$ cat config.mk
export PLATFORM = asap7
export DESIGN_NAME = nonce_decoder_flat
export DESIGN_NICKNAME = d
export VERILOG_FILES = /design/src/rtl/nonce_decoder_pkg.sv /design/src/rtl/processorResultsIfc.sv /design/src/rtl/nonce_decoder_lowest_set_index.sv /design/src/rtl/nonce_decoder.sv /design/src/flat_wrapper.sv
export SDC_FILE = /design/constraint.sdc
export NUM_CORES = 1
export LEC_CHECK = 0
export ABC_AREA = 1
export BUFFER_PORTS_ARGS = -buffer_cell BUFx3_ASAP7_75t_R
export CAP_MARGIN = 30
export CORE_MARGIN = 3
export CORE_UTILIZATION = 25
export CORNER = TC
export CTS_CLUSTER_DIAMETER = 20
export DETAILED_ROUTE_END_ITERATION = 7
export PLACE_DENSITY = 0.57
export SETUP_SLACK_MARGIN = 15.0
export SYNTH_ARGS = -nofsm -noshare
export SYNTH_HDL_FRONTEND = slang
export SYNTH_HIERARCHICAL = 1
export SYNTH_MINIMUM_KEEP_SIZE = 0
export SYNTH_SLANG_ARGS = --single-unit
$ cat constraint.sdc
# times in ps, capacitances in fF
create_clock -name clk -period 352 [get_ports clk]
set_input_delay 17.6 -clock clk [delete_from_list [all_inputs] [get_ports clk]]
set_output_delay 17.6 -clock clk [all_outputs]
set_load 1 [all_outputs]
$ cat src/rtl/nonce_decoder_pkg.sv
// Shared constants and helpers for the nonce decoder.
// Nonce width and prefix/index width derivation.
package nonce_decoder_pkg;

  localparam int NONCE_W = 32;

  function automatic int idx_w(input int cores);
    return $clog2(cores);
  endfunction

  function automatic int prefix_w(input int cores);
    return NONCE_W - $clog2(cores);
  endfunction

endpackage

$ cat src/rtl/processorResultsIfc.sv
// Per-cycle result bundle from the hashing cores.
// Shared nonce prefix plus one success flag per core.
interface processorResultsIfc
  import nonce_decoder_pkg::*;
#(
  parameter int NUM_CORES = 4
) (
  input logic clk
);

  logic [prefix_w(NUM_CORES)-1:0] nonce_prefix;
  logic [NUM_CORES-1:0]           success;

  modport reader (
    input clk,
    input nonce_prefix,
    input success
  );

endinterface

$ cat src/rtl/nonce_decoder_lowest_set_index.sv
// Priority encoder: position of the lowest set bit.
// Lower core index wins when several cores succeed.
module lowest_set_index #(
  parameter int N = 4
) (
  input  logic [N-1:0]         vec,
  output logic                 any,
  output logic [$clog2(N)-1:0] index
);

  localparam int IW = $clog2(N);

  // scan high to low so the lowest set bit is written last
  always_comb begin
    any   = 1'b0;
    index = '0;
    for (int i = N - 1; i >= 0; i--) begin
      if (vec[i]) begin
        any   = 1'b1;
        index = IW'(i);
      end
    end
  end

endmodule

$ cat src/rtl/nonce_decoder.sv
// Turns per-core success flags into a winning nonce.
// Ignores pipeline-fill cycles; first found nonce is held.
module nonce_decoder
  import nonce_decoder_pkg::*;
#(
  parameter int NUM_CORES     = 4,
  parameter int BROADCAST_CNT = 5
) (
  input  logic               clk,
  input  logic               rst,
  input  logic               valid_i,
  input  logic               newblock_i,
  processorResultsIfc.reader rawinput_i,
  output logic               valid_o,
  output logic               success_o,
  output logic [NONCE_W-1:0] nonce_o
);

  localparam int IW = idx_w(NUM_CORES);
  localparam int CW = $clog2(BROADCAST_CNT + 1);
  localparam logic [CW-1:0] FULL = CW'(BROADCAST_CNT);

  logic [CW-1:0] fill;
  logic          armed;
  logic          any;
  logic [IW-1:0] index;
  logic          accept;

  lowest_set_index #(
    .N (NUM_CORES)
  ) u_lsi (
    .vec   (rawinput_i.success),
    .any   (any),
    .index (index)
  );

  // a cycle counts only once a block has started and the pipe is full
  always_comb begin
    accept = valid_i && !newblock_i && armed && (fill == FULL);
  end

  // fill counter, sticky first-found result and registered valid
  always_ff @(posedge clk or negedge rst) begin
    if (!rst) begin
      fill      <= '0;
      armed     <= 1'b0;
      valid_o   <= 1'b0;
      success_o <= 1'b0;
      nonce_o   <= '0;
    end else if (newblock_i) begin
      fill      <= valid_i ? CW'(1) : '0;
      armed     <= 1'b1;
      valid_o   <= 1'b0;
      success_o <= 1'b0;
      nonce_o   <= '0;
    end else begin
      valid_o <= accept;
      if (valid_i && fill != FULL) begin
        fill <= fill + CW'(1);
      end
      if (accept && any && !success_o) begin
        success_o <= 1'b1;
        nonce_o   <= {rawinput_i.nonce_prefix, index};
      end
    end
  end

endmodule

$ cat src/flat_wrapper.sv
// flat-port wrapper written by rule: the top's interface ports become plain ports
module nonce_decoder_flat import nonce_decoder_pkg::*;
#(
  parameter int NUM_CORES     = 4,
  parameter int BROADCAST_CNT = 5
)
  (clk, rst, valid_i, newblock_i, valid_o, success_o, nonce_o, rawinput_i_nonce_prefix, rawinput_i_success);
  processorResultsIfc #(.NUM_CORES(NUM_CORES)) rawinput_i_i (.clk(clk));
  input  logic clk;
  input  logic rst;
  input  logic valid_i;
  input  logic newblock_i;
  output logic valid_o;
  output logic success_o;
  output logic [NONCE_W-1:0] nonce_o;
  input wire logic [$bits(rawinput_i_i.nonce_prefix)-1:0] rawinput_i_nonce_prefix;
  input wire logic [$bits(rawinput_i_i.success)-1:0] rawinput_i_success;
  assign rawinput_i_i.nonce_prefix = rawinput_i_nonce_prefix;
  assign rawinput_i_i.success = rawinput_i_success;
  nonce_decoder #(.NUM_CORES(NUM_CORES), .BROADCAST_CNT(BROADCAST_CNT)) u_core (.clk(clk), .rst(rst), .valid_i(valid_i), .newblock_i(newblock_i), .rawinput_i(rawinput_i_i), .valid_o(valid_o), .success_o(success_o), .nonce_o(nonce_o));
endmodule
======== After elaboration in Yosys (flattened, before gate mapping) ========
Cells that the tools add are included.
word-level totals
  flip-flop bits (word level) ............. 38
  input bits .............................. 38
  output and inout bits ................... 34
cells by class
  multiplexer cells ....................... 16
  reduce and logical (&&, ||, !) cells .... 10
  equality and inequality tests ........... 2
  add/sub/neg operators ................... 1
operators with widths
  operator                                     count
  two-way mux 32 bit                           2
  two-way mux 1 bit                            8
  two-way mux 2 bit                            4
  logical AND 1 bit                            6
  two-way mux 3 bit                            2
  nonzero test 2 bit                           2
  adder 3 x 1 -> 3 bit, second input constant  1
  equality test 3 bit, second input constant   1
  != test 3 bit, second input constant         1
  logical NOT 1 bit                            2

======== Logic depth before layout (Yosys ltp) ========
Gate-level depths: netlist (run 1).
  word-level depth ........................ 8
  gate-level depth with buffers ........... 8

======== Hierarchy ========
Netlist (run 1), hierarchy kept.
by module, submodules not included
  module            area each (µm²)  times used  cells an instance
  nonce_decoder     30.603           1           176
  lowest_set_index  0.962            1           9

======== Worst setup path before layout (run 1) ========
Ideal clock, no wire load.
  kind .................................... reg-to-reg
  from .................................... register u_core.fill[1]
  to ...................................... register u_core.nonce_o[0]
  data arrival time ....................... 199.8 ps
  path slack .............................. 125.2 ps
  cell stages (with the launch flop) ...... 7
  clock period less this slack ............ 226.8 ps
  library setup time ...................... 26.9 ps
  path buffers ............................ 1
  cells stage by stage .................... DFFASRHQNx1 -> INVx1 -> NOR3x1 -> NAND2x1 -> OAI21x1 -> BUFx6f -> OAI21x1
on the way
  cells in the longest elaborated chain, start to end .. 5
ends and longest elaborated chain
  what                            line                 text
  start: declaration              nonce_decoder.sv:23  logic [CW-1:0] fill;
  start signal: assignment        nonce_decoder.sv:51  fill <= valid_i ? CW'(1) : '0;
  start signal: assignment        nonce_decoder.sv:59  fill <= fill + CW'(1);
  equality test 3 bit             nonce_decoder.sv:39  accept = valid_i && !newblock_i && armed && (fill == FULL);
  logical AND 1 bit               nonce_decoder.sv:39
  logical AND 1 bit (2 in a row)  nonce_decoder.sv:61  if (accept && any && !success_o) begin
  nonzero test 2 bit (no line)    --
  end signal: assignment          nonce_decoder.sv:63  nonce_o <= {rawinput_i.nonce_prefix, index};
  end: declaration                nonce_decoder.sv:16  output logic [NONCE_W-1:0] nonce_o
No other way between the ends.
A chain may end at the register's enable or synchronous reset.

======== Final worst setup path (run 1) ========
  from .................................... register u_core.fill[2]
  to ...................................... register u_core.nonce_o[29]
Same word-level chain as after synthesis.

==> key figures, run 1 <==
Clocking
  • CTS Buf Count: 5
  • Clock insertion delay at the later pin of the skew report: around 57 ps
  • Clock slew at reported path FFs: around 27 ps
  • CTS resizes: 0
  • CTS tree: built
  • CTS Buffer Depth: 2
  • H-Tree Level Count: 2
  • Root buf cell: BUFx4
  • CTS sink count: 38
  • Cts hold-fix bufs: 65
  • Post-CTS Setup Bufs: 0

STA
  • Setup violators final: 0
  • Fin. max-slew vios: 0
  • RSZ-0062 raised after global routing: no
  • FMAX: between 3 and 4 GHz
  • Final WS setup: approximately 90 ps
  • Clock period minus worst slack: ~260 ps
  • Fin crit share: 0.745
  • Setup TNS: 0 ps
  • Slew HR: 0.454
  • Hold Vio Cnt, Final: 0
  • Final Skew: approximately 4 ps
  • Final hold slack: ~3.4 ps
  • Worst slew pin tran: approximately 170 ps

Drt
  • Vias per cell: 5.13
  • First-pass DRT Iterations: 3
  • DRC Markers: 0
  • Mean routed wirelength per cell: 1.73 um
  • Final wirelength: about 760 um
  • Initial DRC count: 37
  • Routed Antenna Nets: 0
  • Total number of vias: ~2300

GRT
  • GRT Total Usage: 0.0319
  • Number of global-route vias before repair: about 2300
  • Grt total ovfl: 0
  • First-pass GRT wire length: 1200 um
  • Largest net degree at the start of global routing: 39

Setup path
  • Start of the worst register-to-register path: u_core/fill[2]$_DFFE_PN0P_
  • Nature of the critical path startpoint: flop
  • Crit-path max FO: 17
  • RR Endpoint: u_core/nonce_o[29]$_DFFE_PN0P_
  • Critical Path End: u_core/nonce_o[29]$_DFFE_PN0P_
  • Data required, critical path: between 400 and 500 ps
  • Reg2Reg Depth: 6
  • Crit end category: flop
  • Reg2reg setup slack: about 90 ps
  • Arr. time, crit path: between 300 and 400 ps
  • Worst Setup SP: u_core/fill[2]$_DFFE_PN0P_
  • Crit Path Class: flop to flop

Yosys
  • Post-synthesis adder-cell area fraction: 0
  • Area share of the largest cell type after synthesis: 0.456
  • XOR/XNOR Fraction of Synth Area: 0
  • Synth warn: 34
  • Flops & latches, synth: 38
  • Register area share after synthesis: 0.456
  • Largest area contributor in the netlist: DFFASRHQNx1
  • Cell variety after synth: 23
  • Syn_area_per_cell: 0.171 sq um
  • Post-synthesis instance area: between 30 and 40 sq um
  • Simple-Gate Fraction of Synth Area: 0.273
  • Mapped Cells: ~190
  • Area contributors post-synth: DFFASRHQNx1 46%, NAND3x1 12%, OAI21x1 12%
  • Largest family of logic cells by synthesized area: simple AND/OR/NAND/NOR gates
  • Post-synthesis compound-gate area fraction: 0.142

Layout
  • Leading cell types in the layout, fill and taps excluded: 76 x BUFx3, 65 x BUFx2, 41 x INVx1
  • Final #Nets: a little under 400
  • Layout cell share with drive strength beyond 1: 0.476
  • Finished Layout Cells: 441
  • Synthesis-to-layout area growth: 44.9%
  • Fillcell total: between 500 and 600
  • # diodes: 0
  • Commonest non-fill, non-tap cell in the layout: BUFx3

Power
  • P per Cell Area: approximately 4500 mW/mm^2
  • IR drop worst, VDD: roughly 2000 uV
  • Clock network power share: 0.382
  • P_int: 0.127 mW
  • Leakage: approximately 37 nW
  • Switching Fraction: 0.375
  • Combinational share of power: 0.242
  • Flop pwr share: 0.376
  • Net Switching: about 0.076 mW

Die
  • Die area: roughly 300 sq um
  • IO Count: a little over 70
  • Core area: about 120 sq um
  • Rows: 40
  • Die W: 17.2 um
  • Die Span Y: roughly 17 um
  • Starting density of the core: 0.261

Place
  • IO buf count: between 70 and 80
  • Routability congestion estimate: ~0.5
  • Post-placement setup slack: 89.2 ps
  • Total placed cells including tap cells: 368
  • Dpl hpwl: 596 um

Min path
  • Min-delay src: rawinput_i_success[1]
  • Hold path depth: 5
  • Hold crit path type: primary input to flop

Job
  • Number of max-cap violations: 0

Run status
  • Status: complete, no violations
-- sequential cells by signal (all words and copies together) (netlist names) --
| name | flops |
|---|---|
| u_core/armed | 1 |
| u_core/fill | 3 |
| u_core/nonce_o | 32 |
| u_core/success_o | 1 |
| u_core/valid_o | 1 |
-- stage by stage --
step	total power, mW	cell area [sq um]	utilization
floorplan	0.101	33.2	-
global placement	0.116	40.2	0.333
detailed placement	0.117	40.2	0.333
CTS	0.207	45.7	0.379
global route	0.214	45.7	0.379
finish	0.204	45.7	0.379
-- synthesized netlist by cell type --
| cell | count |
|---|---|
| AOI21x1 | 3 |
| NAND2x2 | 3 |
| OAI21x1 | 33 |
| OR3x1 | 2 |
| TIEHIx1 | 1 |
| OA21x2 | 1 |
| NAND3x1 | 24 |
| INVx2 | 1 |
| NOR2x1 | 2 |
| BUFx6f | 5 |
| BUFx12f | 3 |
| AND2x2 | 2 |
| AO21x1 | 1 |
| NOR2x2 | 5 |
| BUFx5 | 2 |
| NOR3x1 | 2 |
| DFFASRHQNx1 | 38 |
| NAND2x1 | 5 |
| INVx1 | 41 |
| AO21x2 | 1 |
| INVx3 | 1 |
| BUFx16f | 1 |
| NAND3x2 | 8 |
-- layout make-up --
type | instances | area [sq um] | area share
flip-flops and latches | 38 | 14.4 | 0.315
tie cells | 38 | 1.66 | 0.0363
well taps | 80 | 2.33 | 0.0510
clock buffers | 5 | 0.510 | 0.0112
inverters | 43 | 1.92 | 0.0421
repair buffers | 142 | 11.5 | 0.252
multi-input cells | 92 | 13.1 | 0.287
clock inverters | 3 | 0.248 | 0.00542
-- cell families after synthesis --
logic type / Yosys count
compound gates: 39
buf+inv: 54
other cells: 1
simple gates: 53
flops: 38
-- layer usage --
layer,GRT usage,up-vias,routed length [um]
M7,0,-,0
M6,0,0,0
M5,0.0163,0,62
M4,0.0224,42,95
M3,0.0548,112,319
M2,0.0646,1230,285
M1,-,879,-
-- worst min path at each step --
stage	end	slack, ps
detailed placement	u_core/nonce_o[25]$_DFFE_PN0P_	40
finish	u_core/nonce_o[0]$_DFFE_PN0P_	3
global route	u_core/nonce_o[0]$_DFFE_PN0P_	1
CTS	u_core/nonce_o[0]$_DFFE_PN0P_	2
floorplan	u_core/armed$_DFFE_PN0P_	-4
global placement	u_core/nonce_o[25]$_DFFE_PN0P_	39
-- worst max-delay path: stages, from the launching register on --
cell and delay (ps):
DFFASRHQNx1 78, NOR2x1 27, NAND2x2 17, NOR2x2 34, BUFx6f 42, NAND3x1 27
OAI21x1 17
-- power groups by stage --
stage | Sequential, mW | Clock [mW] | Combinational (mW)
2_1_floorplan | 0.0789 | 0 | 0.0220
3_3_place_gp | 0.0791 | 0 | 0.0373
3_5_place_dp | 0.0791 | 0 | 0.0375
4_1_cts | 0.0767 | 0.0806 | 0.0497
5_1_grt | 0.0768 | 0.0849 | 0.0520
6_report | 0.0767 | 0.0778 | 0.0493
Note: power is estimated with default switching activity, not from simulation.
==> inputs of run 2 (changes only) <==
--- a/config.mk
+++ b/config.mk
@@ -5,7 +5,7 @@
 export SDC_FILE = /design/constraint.sdc
 export NUM_CORES = 1
 export LEC_CHECK = 0
-export ABC_AREA = 1
+export ABC_AREA = 0
 export BUFFER_PORTS_ARGS = -buffer_cell BUFx3_ASAP7_75t_R
 export CAP_MARGIN = 30
 export CORE_MARGIN = 3
==> constraint.sdc (replaced) <==
# times in ps, capacitances in fF
create_clock -name clk -period 260 [get_ports clk]
set_input_delay 13 -clock clk [delete_from_list [all_inputs] [get_ports clk]]
set_output_delay 13 -clock clk [all_outputs]
set_load 1 [all_outputs]
==> run 2 against run 1 <==
  * Via count up 6.1%
  * Maximum frequency up 11%
  * Final cell count down 1.6%
  * Worst setup slack worse by 67 ps
  * Final area down 7.8%
  * Combinational power up 3%
  * Core utilization down 0.62 points
==> key figures, run 2 <==
Place
  • Dpl hpwl: 638 um (+7.0%)
  • Post-DP Area: 38.8 sq um (-3.7%)
  • IO buf count: 71 (unchanged)
  • Routability congestion estimate: 0.506 (+1.5%)
  • Post-placement setup slack: 22.9 ps (-66.3 ps)
  • Total placed cells including tap cells: 390 (+6.0%)

STA
  • Worst slew pin tran: 170 ps (-5.07 ps)
  • Fin crit share: 0.911 (+0.166)
  • RSZ-0062 raised after global routing: no
  • Final WS setup: 23.3 ps (-66.5 ps)
  • Setup TNS: 0 ps (unchanged)
  • Final Skew: 4.81 ps (+0.710 ps)
  • Slew HR: 0.469 (+0.0158)
  • Final hold slack: 2.22 ps (-1.20 ps)
  • FMAX: 4.22 GHz (+11%)
  • Clock period minus worst slack: 237 ps (-25.5 ps)
  • Hold Vio Cnt, Final: 0 (unchanged)
  • Fin. max-slew vios: 0 (unchanged)
  • Setup violators final: 0 (unchanged)

Setup path
  • Reg2reg setup slack: 23 ps (-67 ps)
  • Crit-path max FO: 15 (-2)
  • Nature of the critical path startpoint: flop
  • Arr. time, crit path: 279 ps (-34 ps)
  • Slowest CP cell: DFFASRHQNx1
  • Start of the worst register-to-register path: u_core/fill[0]$_DFFE_PN0P_
  • Data required, critical path: 302 ps (-101 ps)
  • Worst-path cell chain: NOR2x2 -> AND5x2 -> BUFx4f -> AND4x1 -> AO21x2
  • Reg2Reg Depth: 5 (-1)
  • Slowest stage delay, CP: 73 ps (-6 ps)
  • Crit end category: flop
  • Crit Path Class: flop to flop
  • RR Endpoint: u_core/nonce_o[7]$_DFFE_PN0P_

Yosys
  • Syn_area_per_cell: 0.138 sq um (-19%)
  • Register area share after synthesis: 0.494 (+0.0379)
  • Mapped Cells: 211 (+14%)
  • Post-synth ARST share: 1.00 (unchanged)
  • Post-synthesis instance area: 29.1 sq um (-7.7%)
  • Flops & latches, synth: 38 (unchanged)
  • Largest area contributor in the netlist: DFFASRHQNx1
  • Synth top cells by count: 41 x INVx1, 38 x DFFASRHQNx1, 34 x NOR2x1, 33 x AND4x1, 28 x AO21x2
  • Synth warn: 34 (unchanged)
  • Area contributors post-synth: DFFASRHQNx1 49%, AND4x1 12%, NOR2x1 10%
  • Primary FF master, synth: DFFASRHQNx1
  • Most frequent cell after synthesis: INVx1
  • Area share of the largest cell type after synthesis: 0.494 (+0.0379)
  • Cell variety after synth: 23 (unchanged)

Min path
  • WHS Endpoint: u_core/nonce_o[5]$_DFFE_PN0P_
  • Min-delay src: rawinput_i_nonce_prefix[3]
  • Hold path depth: 4 (-1)
  • Hold crit path type: primary input to flop

Layout
  • Largest registers in the final layout: u_core/nonce_o: 32 flops, u_core/fill: 3 flops
  • Fin area: 42.2 sq um (-7.8%)
  • Biggest register: u_core/nonce_o
  • Synthesis-to-layout area growth: 44.7%
  • Final #Nets: 393 (-1.3%)
  • Commonest non-fill, non-tap cell in the layout: BUFx3
  • Largest register FFs: 32 (unchanged)
  • Leading cell types in the layout, fill and taps excluded: 79 x BUFx3, 41 x INVx1, 38 x DFFASRHQNx1, 38 x TIEHIx1, 36 x BUFx2
  • Fillcell total: 612 (+7.9%)
  • Finished Layout Cells: 434 (-1.6%)
  • Final core utilization: 0.373 (-0.00623)
  • # diodes: 0 (unchanged)
  • Layout cell share with drive strength beyond 1: 0.455 (-0.0214)

Drt
  • Total number of vias: 2401 (+6.1%)
  • First-pass DRT Iterations: 3 (unchanged)
  • Final wirelength: 835 um (+9.6%)
  • Mean routed wirelength per cell: 1.92 um (+11%)
  • Initial DRC count: 52 (+41%)
  • Routed Antenna Nets: 0 (unchanged)
  • Vias per cell: 5.53 (+7.8%)
  • DRC Markers: 0 (unchanged)

Power
  • Power, Total: 0.256 mW (+25%)
  • IR drop worst, VDD: 2420 uV (+19%)
  • P per Cell Area: 6060 mW/mm^2 (+36%)
  • Leakage: 36.3 nW (-2.3%)

Die
  • Die W: 16.8 um (-2.5%)
  • Rows: 39 (-2.5%)
  • Core area: 113 sq um (-6.3%)
  • Starting density of the core: 0.258 (-0.00391)
  • IO Count: 72 (unchanged)
  • Die area: 282 sq um (-5.0%)
  • Die Span Y: 16.8 um (-2.5%)

GRT
  • GRT busiest layer: M2
  • Number of global-route vias before repair: 2329 (+3.5%)
  • Grt M4 use: 0.0262 (+0.00385)
  • Grt total ovfl: 0 (unchanged)
  • M2 track utilization from global routing: 0.0712 (+0.00658)
  • GRT Total Usage: 0.0359 (+0.00404)
  • M3 usage: 0.0625 (+0.00772)
  • Largest net degree at the start of global routing: 39 (unchanged)
  • First-pass GRT wire length: 1280 um (+6.4%)

Job
  • Number of max-cap violations: 0 (unchanged)

Run status
  • Status: complete, no violations

Clocking
  • Post-CTS Setup Bufs: 0 (unchanged)
  • CTS Buf Count: 5 (unchanged)
  • CTS Buffer Depth: 2 (unchanged)
  • Clock insertion delay at the later pin of the skew report: 58 ps (about the same)
  • Root buf cell: BUFx4
  • Clock slew at reported path FFs: 26 ps (about the same)
  • CTS tree: built
  • CTS sink count: 38 (unchanged)
  • H-Tree Level Count: 2 (unchanged)
-- run 2: changes by cell type in the layout (fill, tap and decap cells not counted), sizes merged, moves of 7 or more --
cell,previous run,this run
AND4,0,33
OAI21,33,0
NAND3,32,1
AO21,2,32
NOR2,7,35
BUF,147,122
NAND2,8,1
-- run 2: worst max-delay path by stage --
stage / start / slack [ps] / end / cells past startpoint
CTS: u_core/fill[0]$_DFFE_PN0P_ / 20 / u_core/nonce_o[25]$_DFFE_PN0P_ / 5
global placement: u_core/fill[0]$_DFFE_PN0P_ / 26 / u_core/nonce_o[6]$_DFFE_PN0P_ / 5
finish: u_core/fill[0]$_DFFE_PN0P_ / 23 / u_core/nonce_o[7]$_DFFE_PN0P_ / 5
global route: u_core/fill[0]$_DFFE_PN0P_ / 16 / u_core/nonce_o[27]$_DFFE_PN0P_ / 5
floorplan: u_core/fill[0]$_DFFE_PN0P_ / 30 / u_core/nonce_o[30]$_DFFE_PN0P_ / 5
detailed placement: u_core/fill[0]$_DFFE_PN0P_ / 23 / u_core/nonce_o[8]$_DFFE_PN0P_ / 5
-- run 2: worst max-delay path, delay by kind of cell, from the launching register on --
kind	cells	cell delay, ps
AND/OR/NAND/NOR	3	99
AO/OA/AOI/OAI	1	18
buffers and inverters	1	31
flip-flops	1	73
-- run 2: per-layer routing --
metal / vias up / wire (um)
M7: - / 0
M6: 0 / 0
M5: 2 / 68
M4: 54 / 120
M3: 132 / 353
M2: 1276 / 293
M1: 937 / -
-- run 2: final cells by class --
| cell class | instances | area, sq um | share of cell area |
|---|---|---|---|
| clock inverters | 3 | 0.248 | 0.00588 |
| repair buffers | 117 | 9.80 | 0.232 |
| flip-flops and latches | 38 | 14.4 | 0.342 |
| clock buffers | 5 | 0.510 | 0.0121 |
| well taps | 78 | 2.27 | 0.0539 |
| multi-input cells | 114 | 11.5 | 0.272 |
| inverters | 41 | 1.79 | 0.0425 |
| tie cells | 38 | 1.66 | 0.0394 |
-- run 2: power by group --
group	total, mW	switching, mW	internal, mW
clock network	0.102	0.0623	0.0401
registers	0.102	0.00228	0.100
logic	0.0508	0.0248	0.0260
total	0.256	0.0894	0.166
-- run 2: logic make-up (layout without fill, tap and decap cells) --
| group | count (synthesis) | count (layout) | share of synthesized area |
|---|---|---|---|
| other | 1 | 38 | 0.00150 |
| flip-flops | 38 | 38 | 0.494 |
| buffers and inverters | 58 | 166 | 0.111 |
| AO/OA/AOI/OAI | 39 | 39 | 0.137 |
| XOR/XNOR | 1 | 1 | 0.00550 |
| AND/OR/NAND/NOR | 74 | 74 | 0.251 |
-- run 2: repair_timing --
| item | in CTS | in global routing |
|---|---|---|
| setup endpoints to repair | 0 | 9 |
| hold buffers | 36 | 0 |
| gates resized for setup | 0 | 1 |
| hold endpoints to repair | 71 | 0 |
==> inputs of run 3 (changes only) <==
--- a/config.mk
+++ b/config.mk
@@ -8,12 +8,13 @@
 export ABC_AREA = 0
 export BUFFER_PORTS_ARGS = -buffer_cell BUFx3_ASAP7_75t_R
 export CAP_MARGIN = 30
-export CORE_MARGIN = 3
-export CORE_UTILIZATION = 25
+export CORE_MARGIN = 1.5
+export CORE_UTILIZATION = 40
 export CORNER = TC
 export CTS_CLUSTER_DIAMETER = 20
 export DETAILED_ROUTE_END_ITERATION = 7
-export PLACE_DENSITY = 0.57
+export GPL_TIMING_DRIVEN = 0
+export PLACE_DENSITY = 0.77
 export SETUP_SLACK_MARGIN = 15.0
 export SYNTH_ARGS = -nofsm -noshare
 export SYNTH_HDL_FRONTEND = slang
==> run 3 against run 2 <==
  * Die area shrank 53%
  * Sequential power is essentially flat
  * Largest power group unchanged
  * Critical endpoint is now u_core/nonce_o[30]$_DFFE_PN0P_
  * First-iteration DRC count decreased by 40%
  * Via count increased by 0.17%
  * Worst hold slack worse by 0.67 ps
  * Power fell by 8.5%
  * Largest cell class unchanged
  * Final area up 0.66%
==> key figures, run 3 (same netlist as run 2, synthesis figures left out) <==
Run status
  • Status: complete, no violations

Drt
  • Routed Antenna Nets: 0 (unchanged)
  • DR WL M4: 69 um (-43%)
  • First-pass DRT Iterations: 2 (-1)
  • Final wirelength: 682 um (-18%)
  • Total number of vias: 2405 (+0.17%)
  • Top layer reached by signal wires: M5
  • DRC Markers: 0 (unchanged)
  • M3 Wirelength: 324 um (-8.2%)
  • Mean routed wirelength per cell: 1.59 um (-17%)
  • Vias per cell: 5.62 (+1.6%)
  • WL M2: 253 um (-14%)
  • Initial DRC count: 31 (-40%)

Setup path
  • Crit Path Class: flop to flop
  • Reg2Reg Depth: 5 (unchanged)
  • Nature of the critical path startpoint: flop
  • Crit-path max FO: 10 (-5)
  • Reg2reg setup slack: 19 ps (-4 ps)
  • Start of the worst register-to-register path: u_core/fill[0]$_DFFE_PN0P_
  • RR Endpoint: u_core/nonce_o[30]$_DFFE_PN0P_
  • Worst Setup SP: u_core/fill[0]$_DFFE_PN0P_
  • Worst-path cell chain: NOR2x2 -> AND5x2 -> BUFx4f -> AND4x1 -> AO21x2
  • Critical Path End: u_core/nonce_o[30]$_DFFE_PN0P_
  • Slowest stage delay, CP: 75 ps (+2 ps)
  • Slowest CP cell: DFFASRHQNx1
  • Data required, critical path: 296 ps (-6 ps)
  • Crit end category: flop
  • Arr. time, crit path: 277 ps (-2 ps)

Die
  • Die Span Y: 11.5 um (-31%)
  • Die W: 11.5 um (-31%)
  • Die area: 133 sq um (-53%)
  • IO Count: 72 (unchanged)
  • Rows: 31 (-21%)
  • Starting density of the core: 0.411 (+0.153)
  • Core area: 71.0 sq um (-37%)

Place
  • Routability congestion estimate: 0.515 (+1.7%)
  • Dpl hpwl: 487 um (-24%)
  • Post-DP Area: 38.7 sq um (-0.15%)
  • Post-placement setup slack: 16.2 ps (-6.64 ps)
  • IO buf count: 70 (-1.4%)

STA
  • Hold Vio Cnt, Final: 0 (unchanged)
  • Clock period minus worst slack: 241 ps (+4.31 ps)
  • Worst slew pin tran: 171 ps (+1.27 ps)
  • Final WS setup: 19.0 ps (-4.31 ps)
  • Fin. max-slew vios: 0 (unchanged)
  • Final Skew: 4.87 ps (+0.0622 ps)
  • Setup TNS: 0 ps (unchanged)
  • Fin crit share: 0.927 (+0.0166)
  • FMAX: 4.15 GHz (-1.8%)
  • Slew HR: 0.465 (-0.00396)
  • RSZ-0062 raised after global routing: no
  • Setup violators final: 0 (unchanged)

Power
  • Leakage: 37.3 nW (+2.7%)
  • Power, Total: 0.234 mW (-8.5%)
  • P per Cell Area: 5510 mW/mm^2 (-9.1%)
  • IR drop worst, VDD: 1540 uV (-36%)

Layout
  • Commonest non-fill, non-tap cell in the layout: BUFx3
  • Largest register FFs: 32 (unchanged)
  • Leading cell types in the layout, fill and taps excluded: 77 x BUFx3, 54 x BUFx2, 41 x INVx1
  • Synthesis-to-layout area growth: 45.6%
  • Biggest register: u_core/nonce_o
  • # diodes: 0 (unchanged)
  • Largest registers in the final layout: u_core/nonce_o: 32 flops, u_core/fill: 3 flops
  • Fin area: 42.4 sq um (+0.66%)
  • Layout cell share with drive strength beyond 1: 0.473 (+0.0176)
  • Final #Nets: 404 (+2.8%)
  • Final core utilization: 0.598 (+0.225)

GRT
  • Number of global-route vias before repair: 2354 (+1.1%)
  • Largest net degree at the start of global routing: 39 (unchanged)
  • Grt total ovfl: 0 (unchanged)
  • First-pass GRT wire length: 1120 um (-13%)
  • GRT Total Usage: 0.0639 (+0.0280)

Clocking
  • CTS tree: built
  • H-Tree Level Count: 2 (unchanged)
  • CTS Buffer Depth: 2 (unchanged)
  • Clock slew at reported path FFs: 32 ps (+6 ps)
  • Root buf cell: BUFx2
  • Clock insertion delay at the later pin of the skew report: 52 ps (-6 ps)
  • CTS Buf Count: 5 (unchanged)
  • CTS sink count: 38 (unchanged)

Min path
  • Hold crit path type: primary input to flop

Job
  • Number of max-cap violations: 0 (unchanged)
run 3: cell types whose count changed in the layout (fill, tap and decap cells not counted), sizes merged:
cell,before,now
BUF,122,135
INV,44,41
run 3: stage by stage:
step | hold slack, ps | cells
final | 1.55 | 428
after global routing | 1.68 | 428
after CTS | 0.466 | 427
after detailed placement | 33.9 | 380
after global placement | 33.3 | 380
after floorplan | -8.16 | 248
run 3: final cells by class:
class	instances	area (sq um)
Tap cell	62	1.81
Multi-Input combinational cell	114	11.6
Clock buffer	7	0.510
Tie cell	38	1.66
Buffer	17	1.49
Inverter	41	1.79
Fill cell	413	28.5
Sequential cell	38	14.4
Timing Repair Buffer	111	9.17
run 3: what timing repair did:
item | 4_1_cts | 5_1_grt
gates resized for setup | 3 | 0
setup buffers | 4 | 0
hold endpoints to repair | 73 | 1
setup endpoints to repair | 28 | 0
hold buffers | 36 | 1
run 3: where the power goes:
part | total, mW | internal (mW) | switching, mW
clock | 0.0790 | 0.0272 | 0.0518
combinational | 0.0529 | 0.0274 | 0.0255
sequential | 0.102 | 0.0997 | 0.00220
total | 0.234 | 0.154 | 0.0795
run 3: worst min-delay path by stage:
stage                                startpoint                             end  depth (start not counted)
after floorplan                             rst        u_core/armed$_DFFE_PN0P_                          0
after global placement                      rst  u_core/nonce_o[16]$_DFFE_PN0P_                          1
after detailed placement                    rst  u_core/nonce_o[16]$_DFFE_PN0P_                          1
after CTS                 rawinput_i_success[0]   u_core/nonce_o[0]$_DFFE_PN0P_                          4
after global routing                 newblock_i        u_core/armed$_DFFE_PN0P_                          4
final                                newblock_i        u_core/armed$_DFFE_PN0P_                          4
run 3: per-layer routing:
layer | GRT usage | vias to the layer above
M7 | 0 | -
M6 | 0 | 0
M5 | 0.0230 | 0
M4 | 0.0267 | 38
M3 | 0.124 | 147
M2 | 0.139 | 1263
M1 | - | 957
run 3: critical path: cells and delay by family (launching register included):
kind	cells	cell delay, ps
and+or+nand+nor	3	98
DFF	1	75
buffers and inverters	1	31
AOI/OAI and AO/OA	1	18
